### config.mk
export PLATFORM = asap7
export DESIGN_NAME = cr16_datapath_sequencer
export DESIGN_NICKNAME = d
export VERILOG_FILES = /design/src/rtl/cr16_datapath_sequencer.sv
export SDC_FILE = /design/constraint.sdc
export NUM_CORES = 1
export LEC_CHECK = 0
export BUFFER_PORTS_ARGS = -buffer_cell BUFx3_ASAP7_75t_R
export CORE_ASPECT_RATIO = 0.7
export CORE_MARGIN = 1.2
export CORE_UTILIZATION = 57
export CORNER = TC
export DETAILED_ROUTE_END_ITERATION = 10
export GPL_TIMING_DRIVEN = 0
export PLACE_DENSITY = 0.79
export SYNTH_ARGS = -nofsm -noshare
export SYNTH_HDL_FRONTEND = slang
export SYNTH_SLANG_ARGS = --single-unit
### constraint.sdc
# times in ps, capacitances in fF
create_clock -name I_CLK -period 695 [get_ports I_CLK]
set_input_delay 34.75 -clock I_CLK [delete_from_list [all_inputs] [get_ports I_CLK]]
set_output_delay 34.75 -clock I_CLK [all_outputs]
set_load 2 [all_outputs]
### src/rtl/cr16_datapath_sequencer.sv
// Purpose: sequences a CR16-style register-file datapath to fill r0..r(count-1)
//          with Fibonacci, arithmetic or doubling series using ADD writes.
// Latency: free-run O_DONE is high count+2 cycles after START is sampled.
//          Step mode waits for I_ADVANCE before each write.
// Ports:   I_CLK/I_NRESET; run control I_START, I_MODE, I_SEED_A/B, I_COUNT,
//          I_STEP, I_HALT_ON_OVF, I_ADVANCE; ALU carry I_CARRY_FLAG in;
//          O_REG_ENABLE, O_READ_A/B_SEL, O_IMMEDIATE, O_IMM_SEL, O_OPCODE and
//          O_DP_NRESET drive the datapath; O_BUSY/O_DONE/O_OVERFLOW/O_INDEX
//          report status. Every output comes from a flop.
module cr16_datapath_sequencer #(
  parameter int NUM_REGS   = 16,
  parameter int DATA_WIDTH = 16
) (
  input  logic                  I_CLK,
  input  logic                  I_NRESET,
  input  logic                  I_START,
  input  logic [1:0]            I_MODE,
  input  logic [DATA_WIDTH-1:0] I_SEED_A,
  input  logic [DATA_WIDTH-1:0] I_SEED_B,
  input  logic [4:0]            I_COUNT,
  input  logic                  I_STEP,
  input  logic                  I_HALT_ON_OVF,
  input  logic                  I_ADVANCE,
  input  logic                  I_CARRY_FLAG,
  output logic [NUM_REGS-1:0]   O_REG_ENABLE,
  output logic [3:0]            O_READ_A_SEL,
  output logic [3:0]            O_READ_B_SEL,
  output logic [DATA_WIDTH-1:0] O_IMMEDIATE,
  output logic                  O_IMM_SEL,
  output logic [3:0]            O_OPCODE,
  output logic                  O_DP_NRESET,
  output logic                  O_BUSY,
  output logic                  O_DONE,
  output logic                  O_OVERFLOW,
  output logic [3:0]            O_INDEX
);

  typedef enum logic [2:0] {
    S_IDLE, S_CLEAR, S_SEED0, S_SEED1, S_COMPUTE, S_DONE
  } state_t;

  localparam logic [1:0] MODE_FIB   = 2'd0;
  localparam logic [1:0] MODE_ARITH = 2'd1;
  localparam logic [1:0] MODE_DBL   = 2'd2;
  localparam logic [3:0] OP_ADD     = 4'd1;

  // Control state
  state_t                state_q, state_d;
  logic                  wr_phase_q, wr_phase_d;   // 0 = WAIT, 1 = WRITE
  logic [3:0]            idx_q, idx_d;
  logic [1:0]            mode_q, mode_d;
  logic [DATA_WIDTH-1:0] seed_a_q, seed_a_d, seed_b_q, seed_b_d;
  logic                  step_q, step_d, halt_q, halt_d;
  logic [4:0]            count_q, count_d;
  logic                  overflow_q, overflow_d;

  // Output flops
  logic [NUM_REGS-1:0]   reg_enable_q, reg_enable_d;
  logic [3:0]            read_a_sel_q, read_a_sel_d, read_b_sel_q, read_b_sel_d;
  logic [DATA_WIDTH-1:0] immediate_q, immediate_d;
  logic                  imm_sel_q, imm_sel_d;
  logic [3:0]            opcode_q, opcode_d;
  logic                  dp_nreset_q, dp_nreset_d;
  logic                  busy_q, busy_d, done_q, done_d;
  logic [3:0]            index_q, index_d;

  logic                  is_write_q, is_write_d;

  assign is_write_q = (state_q == S_SEED0) || (state_q == S_SEED1) || (state_q == S_COMPUTE);
  assign is_write_d = (state_d == S_SEED0) || (state_d == S_SEED1) || (state_d == S_COMPUTE);

  // Next-state logic
  always_comb begin
    state_d    = state_q;
    wr_phase_d = wr_phase_q;
    idx_d      = idx_q;
    mode_d     = mode_q;
    seed_a_d   = seed_a_q;
    seed_b_d   = seed_b_q;
    step_d     = step_q;
    halt_d     = halt_q;
    count_d    = count_q;
    overflow_d = overflow_q;
    case (state_q)
      S_IDLE: begin
        if (I_START) begin
          state_d    = S_CLEAR;
          mode_d     = (I_MODE == 2'd3) ? MODE_FIB : I_MODE;
          seed_a_d   = I_SEED_A;
          seed_b_d   = I_SEED_B;
          step_d     = I_STEP;
          halt_d     = I_HALT_ON_OVF;
          overflow_d = 1'b0;
          if (I_COUNT < 5'd2)                 count_d = 5'd2;
          else if (I_COUNT > 5'(NUM_REGS))    count_d = 5'(NUM_REGS);
          else                                count_d = I_COUNT;
        end
      end
      S_CLEAR: begin
        state_d    = S_SEED0;
        idx_d      = 4'd0;
        wr_phase_d = !step_q;
      end
      S_SEED0, S_SEED1, S_COMPUTE: begin
        if (!wr_phase_q) begin
          if (I_ADVANCE) wr_phase_d = 1'b1;
        end else begin
          // Carry belongs to the write completing on this edge.
          wr_phase_d = !step_q;
          if (I_CARRY_FLAG) overflow_d = 1'b1;
          if (I_CARRY_FLAG && halt_q) begin
            state_d = S_DONE;
          end else if (state_q == S_SEED0) begin
            state_d = S_SEED1;
            idx_d   = 4'd1;
          end else if (({1'b0, idx_q} + 5'd1) == count_q) begin
            state_d = S_DONE;
          end else begin
            state_d = S_COMPUTE;
            idx_d   = idx_q + 4'd1;
          end
        end
      end
      S_DONE:  state_d = S_IDLE;
      default: state_d = S_IDLE;
    endcase
  end

  // Outputs decoded from the next state so they appear in the same cycle as
  // the state they describe, straight from flops.
  always_comb begin
    reg_enable_d = '0;
    read_a_sel_d = 4'd0;
    read_b_sel_d = 4'd0;
    immediate_d  = '0;
    imm_sel_d    = 1'b0;
    opcode_d     = 4'd0;
    dp_nreset_d  = 1'b1;
    busy_d       = 1'b0;
    done_d       = 1'b0;
    index_d      = 4'd0;
    if (state_d == S_CLEAR) begin
      busy_d      = 1'b1;
      dp_nreset_d = 1'b0;
    end else if (state_d == S_DONE) begin
      busy_d = 1'b1;
      done_d = 1'b1;
    end else if (is_write_d) begin
      busy_d   = 1'b1;
      opcode_d = OP_ADD;
      index_d  = idx_d;
      if (wr_phase_d) reg_enable_d = NUM_REGS'(1) << idx_d;
      if (state_d == S_SEED0) begin
        imm_sel_d   = 1'b1;
        immediate_d = seed_a_d;
      end else if (state_d == S_SEED1) begin
        if (mode_d == MODE_ARITH) begin
          imm_sel_d   = 1'b1;
          immediate_d = seed_b_d;
        end else if (mode_d != MODE_DBL) begin
          // r1 still reads 0 after CLEAR, so r1 = SEED_B.
          read_a_sel_d = 4'd1;
          imm_sel_d    = 1'b1;
          immediate_d  = seed_b_d;
        end
      end else begin
        if (mode_d == MODE_ARITH) begin
          read_a_sel_d = idx_d - 4'd1;
          imm_sel_d    = 1'b1;
          immediate_d  = seed_b_d;
        end else if (mode_d == MODE_DBL) begin
          read_a_sel_d = idx_d - 4'd1;
          read_b_sel_d = idx_d - 4'd1;
        end else begin
          read_a_sel_d = idx_d - 4'd2;
          read_b_sel_d = idx_d - 4'd1;
        end
      end
    end
  end

  always_ff @(posedge I_CLK or negedge I_NRESET) begin
    if (!I_NRESET) begin
      state_q      <= S_IDLE;
      wr_phase_q   <= 1'b0;
      idx_q        <= 4'd0;
      mode_q       <= 2'd0;
      seed_a_q     <= '0;
      seed_b_q     <= '0;
      step_q       <= 1'b0;
      halt_q       <= 1'b0;
      count_q      <= 5'd2;
      overflow_q   <= 1'b0;
      reg_enable_q <= '0;
      read_a_sel_q <= 4'd0;
      read_b_sel_q <= 4'd0;
      immediate_q  <= '0;
      imm_sel_q    <= 1'b0;
      opcode_q     <= 4'd0;
      dp_nreset_q  <= 1'b0;   // datapath held in reset alongside us
      busy_q       <= 1'b0;
      done_q       <= 1'b0;
      index_q      <= 4'd0;
    end else begin
      state_q      <= state_d;
      wr_phase_q   <= wr_phase_d;
      idx_q        <= idx_d;
      mode_q       <= mode_d;
      seed_a_q     <= seed_a_d;
      seed_b_q     <= seed_b_d;
      step_q       <= step_d;
      halt_q       <= halt_d;
      count_q      <= count_d;
      overflow_q   <= overflow_d;
      reg_enable_q <= reg_enable_d;
      read_a_sel_q <= read_a_sel_d;
      read_b_sel_q <= read_b_sel_d;
      immediate_q  <= immediate_d;
      imm_sel_q    <= imm_sel_d;
      opcode_q     <= opcode_d;
      dp_nreset_q  <= dp_nreset_d;
      busy_q       <= busy_d;
      done_q       <= done_d;
      index_q      <= index_d;
    end
  end

  assign O_REG_ENABLE = reg_enable_q;
  assign O_READ_A_SEL = read_a_sel_q;
  assign O_READ_B_SEL = read_b_sel_q;
  assign O_IMMEDIATE  = immediate_q;
  assign O_IMM_SEL    = imm_sel_q;
  assign O_OPCODE     = opcode_q;
  assign O_DP_NRESET  = dp_nreset_q;
  assign O_BUSY       = busy_q;
  assign O_DONE       = done_q;
  assign O_OVERFLOW   = overflow_q;
  assign O_INDEX      = index_q;

  // is_write_q documents the current-state decode used by the phase logic.
  logic unused_ok;
  assign unused_ok = is_write_q;

endmodule

### Yosys cells after proc, flatten, opt, wreduce, memory -nomap -nowiden

Index checks and enable logic that the tools add are counted.

* bits in registers: 102
* input bits: 46
* word-level logic and storage cells: 127

* $add $sub $neg: 4
* $lt $le $gt $ge: 2
* eq/ne operators: 17
* shifts and indexed selects: 1
* mux-type cells: 74
* reduce and logical (&&, ||, !) cells: 9

Operators with widths (count)
* $mux W16: 16
* $mux W4: 20
* $mux W1: 25
* $shl A1 B4 Y16 const A: 1
* $eq A3 B2 Y1 const B: 4
* $mux W3: 4
* $mux W5: 2
* $eq A3 B3 Y1 const B: 3
* $pmux W3 S3: 1
* $ne A2 B2 Y1 const B: 4
* $pmux W4 S2: 1
* $eq A3 B1 Y1 const B: 2
* $mux W2: 3
* $add A4 B1 Y5 const B: 1
* $eq A5 B5 Y1: 1
* $gt A5 B5 Y1 const B: 1
* $lt A5 B2 Y1 const B: 1
* $add A4 B1 Y4 const B: 1
* $eq A2 B2 Y1 const B: 2
* $pmux W1 S2: 2
* $reduce_and A4 Y1: 1
* $sub A4 B1 Y4 const B: 1
* $sub A4 B2 Y4 const B: 1
* $logic_not A3 Y1: 1
* other kinds (7): 8

### Depth between registers and ports, before layout

* word-level depth: 15
* gate-level depth with buffers: 12
* mapped depth without buffers: 10

### Worst setup path before layout

OpenSTA, ideal clock, no wires.

* path type: register to register
* start point: register idx_q[0]
* end point: register reg_enable_q[2], in the netlist O_REG_ENABLE[2]
* data arrival time: 356.1 ps
* data required time: 675.0 ps
* path slack: 318.9 ps
* cell stages (with the launch flop): 12
* buffers on the path: 2
* cell sequence: DFFASRHQNx1 BUFx6f OR3x2 AND4x2 OR3x1 AO21x1 AOI21x1 BUFx6f INVx8 AOI211x1 AND2x4 AND3x2

* word-level cells in the longest chain between the ends: 13
* elaborated cells between the ends (all ways): 25
* those cells by class: add/sub: 2; eq/ne: 6; shift: 1; mux: 14; reduce/logical: 2

RTL lines
* start: declaration: line 50 `logic [3:0] idx_q, idx_d;`
* start signal: assignment: line 207 `idx_q <= idx_d;`
* $add A4 B1 Y5 (*): line 116 `end else if (({1'b0, idx_q} + 5'd1) == count_q) begin`
* $eq A5 B5 Y1 (*): line 116
* $mux W1 (*): line 116
* $mux W3 (*): line 113 `end else if (state_q == S_SEED0) begin`
* $mux W3 (*): line 111 `if (I_CARRY_FLAG && halt_q) begin`
* $mux W3 (*): line 105 `if (!wr_phase_q) begin`
* $pmux W3 S3 (*): line 84 `case (state_q)`
* net state_d[0]: line 48 `state_t state_q, state_d;`
* $eq A3 B2 Y1: line 70 `assign is_write_d = (state_d == S_SEED0) || (state_d == S_SEED1) || (state_d == S_COMPUTE);`
* $logic_or A1 B1 Y1 (2 in a row): line 70
* $mux W16: line 148 `end else if (is_write_d) begin`
* $mux W16: line 145 `end else if (state_d == S_DONE) begin`
* $mux W16 (*): line 142 `if (state_d == S_CLEAR) begin`
* net reg_enable_d[2]: line 58 `logic [NUM_REGS-1:0] reg_enable_q, reg_enable_d;`
* end signal: assignment: line 215 `reg_enable_q <= reg_enable_d;`
* end: declaration: line 58

Mark *: on every way through the listed nets, which the timed path passes. The rest lies on a longest branch.
A chain may end at the register's enable or synchronous reset.

### Final worst setup path

* start point: register idx_q[0]
* end point: register reg_enable_q[7], in the netlist O_REG_ENABLE[7]

Same word-level chain as after synthesis.

==> out/qor.yml <==
status:
  outcome: "finished, final reports clean"
setup_path:
  crit_top_cell: "BUFx6f"
  slowest_delay_ps: 72
  crit_arrival_ps: 467
  end_kind: "flip-flop"
  startpoint_type: "flip-flop"
  cp_max_fo: 10
  crit_chain: "BUFx6f > OR3x2 > AND4x2 > OR3x1 > AO21x1 > AOI21x1 > BUFx6f > INVx8 > AOI211x1 > AND2x4 > AND3x2"
  critPathTopFamily: "simple AND/OR/NAND/NOR gates"
  critPathKind: "reg2reg"
  required_ps: 749
  path_buf_inv: 3
  slowest_stage: "DFFASRHQNx1"
sta:
  finalHoldViolCount: 0
  fmax_mhz: 2420
  slew_headroom: 0.722
  setup_viol: 0
  slew_violations: 0
  rsz0062_at_grt: "no"
  finalClockSkew_ps: 5.32
  min_period_over_period: 0.594
  setup_tns_ps: 0
  post-route-min-period_ps: 413
  worstMarginPinSlew_ps: 89.0
die:
  ios: 99
  rows: 34
  die_h_um: 11.8
  start_util: 0.587
  die_x_um: 15.9
  dieArea_um2: 187
  coreArea_um2: 123
yosys:
  ys_ff_latch: 99
  synth_cell_types: 45
  syn_inst: 484
  ys_warn_count: 1
  async_flop_share: 1.00
  ys.flop_type: "DFFASRHQNx1"
  syn_avg_cell_area_um2: 0.149
  seq_area_frac_synth: 0.520
  synthesis.area_um2: 72.2
pwr:
  power.leakage_nw: 70.9
  p_switching_uw: 366
  powerDensity_nw_per_um2: 9600
  swShare: 0.402
  p_int_uw: 543
  power_frac_comb: 0.608
  seq_power_share: 0.286
  p_total_uw: 908
  pwr-share-clk: 0.106
  peakVddDrop_uv: 3420
route:
  wl_per_cell_um: 1.71
  via_count: 5135
  dr.first_iter.drc_count: 85
  drt_wl_total_mm: 1.42
  final_antenna_net_count: 0
  route.detailed.drc: 0
  drtPass1Iterations: 3
  viasPerCell: 6.18
clock_network:
  numCtsBuffers: 9
  cts_sinks: 99
  post_cts_resized: 0
  ctsLongestPathBuffers: 2
  cts_tree: "built"
  cts.clk_slew.worst_paths_ps: 31
  cts_root_buffer: "BUFx4"
  h-tree-depth: 3
  clk_latency_ps: 69
grt:
  grt_overflow_total: 0
  grt_max_degree: 100
  grt_pass1_wl_mm: 2.22
  grt_usage: 0.0915
  grt_pass1_vias: 4683
final_layout:
  diodes: 0
  layout-drive-gt1-share: 0.431
  final_common_cell: "BUFx3"
  areaGrowthSynthToFinish_pct: 31.0
  multi_input_area_um2: 28.5
  nFillCells: 594
  nets: 804
  final_cell_mix: "BUFx3 (103), DFFASRHQNx1 (99), TIEHIx1 (99)"
  regArea_um2: 37.5
placement:
  place.port_buffers: 95
  gp_congestion: 0.550
  dpl.hpwl_mm: 1.04
hold_path:
  worstHoldPathType: "in2reg"
job:
  drv_cap: 0
-- cells in the mapped netlist (2+ instances only) --
cell | number | share of area
DFFASRHQNx1 | 99 | 0.52
INVx1 | 70 | 0.042
NAND2x1 | 44 | 0.053
OA21x2 | 42 | 0.059
AO21x1 | 35 | 0.042
AND2x2 | 33 | 0.040
AND3x1 | 33 | 0.040
BUFx2 | 12 | 0.012
AOI21x1 | 9 | 0.015
BUFx3 | 8 | 0.0097
NOR2x1 | 8 | 0.0097
OR2x2 | 8 | 0.0097
AND2x4 | 7 | 0.014
BUFx6f | 7 | 0.014
OR3x1 | 7 | 0.0085
XNOR2x2 | 7 | 0.016
OAI21x1 | 6 | 0.0097
AND3x2 | 5 | 0.0071
OA211x2 | 5 | 0.0081
AND4x1 | 4 | 0.0057
AO32x1 | 3 | 0.0048
AND4x2 | 2 | 0.0032
AO221x1 | 2 | 0.0040
AOI211x1 | 2 | 0.0048
NAND3x1 | 2 | 0.0044
NOR3x1 | 2 | 0.0044
OAI22x1 | 2 | 0.0040
OR3x2 | 2 | 0.0028
XNOR2x1 | 2 | 0.0048
-- routing by layer --
metal,GRT usage,vias to the layer above,routed length [µm]
M5,0.0191,0,49
M2,0.225,2718,524
M3,0.171,360,641
M4,0.0379,56,201
M6,0,0,0
M7,0,-,0
M1,-,2001,-
-- registers in the layout, indices dropped and copies added (netlist names), 4 cells and up --
register	count
O_READ_A_SEL	4
O_IMMEDIATE	16
O_INDEX	4
seed_a_q	16
O_READ_B_SEL	4
seed_b_q	16
count_q	5
O_REG_ENABLE	16
idx_q	4
-- worst min-delay path: cells and delay by family --
family          cells  cell delay [ps]
compound gates      1               23
buf+inv             2               31
-- layout make-up --
class	count	area share
tie cells	102	0.0472
clock buffers	10	0.0116
plain buffers	27	0.0274
clock inverters	6	0.0113
multi-input cells	282	0.302
flip-flops and latches	99	0.397
well taps	68	0.0210
inverters	74	0.0362
repair buffers	163	0.147
-- timing repair --
| item | CTS | global route |
|---|---|---|
| hold buffers | 42 | 24 |
| setup buffers | 0 | 0 |
| endpoints found under the hold margin | 41 | 41 |
-- final timing paths --
check                             from               to  slack, ps  cells past startpoint
max                           idx_q[0]  O_REG_ENABLE[7]        282                     11
min                        I_SEED_B[6]      seed_b_q[6]          3                      3
max reg2reg                   idx_q[0]  O_REG_ENABLE[7]        282                     11
min reg2reg                seed_b_q[2]      seed_b_q[2]         65                      2
max in group asynchronous     I_NRESET       count_q[1]        633                      4
min in group asynchronous     I_NRESET        O_IMM_SEL         11                      4
-- kinds of logic (layout without fill, tap and decap cells) --
group,count (synthesis),count (layout),synth area share
flip-flops,99,99,0.520
XOR/XNOR,10,10,0.0226
buffers and inverters,101,280,0.0834
AO/OA/AOI/OAI,109,109,0.158
AND/OR/NAND/NOR,163,163,0.215
other,2,102,0.00121
-- metrics by stage --
step,cells,cell area (µm²),hold WS [ps],utilization,worst slack [ps]
final,831,94.6,2.99,0.769,282
after global routing,831,94.6,-0.454,0.769,272
after CTS,805,92.1,0.785,0.749,285
after detailed placement,747,86.9,58.3,0.706,290
after global placement,747,86.9,58.1,0.706,292
after floorplan,584,76.6,8.08,-,319
-- power by group through the flow --
stage | sequential, mW | clock (mW) | combinational [mW]
finish | 0.260 | 0.0964 | 0.552
floorplan | 0.262 | 0 | 0.451
CTS | 0.260 | 0.0970 | 0.548
global placement | 0.265 | 0 | 0.536
detailed placement | 0.265 | 0 | 0.542
global route | 0.263 | 0.102 | 0.579
No activity file was read; power rests on OpenSTA's default activity.
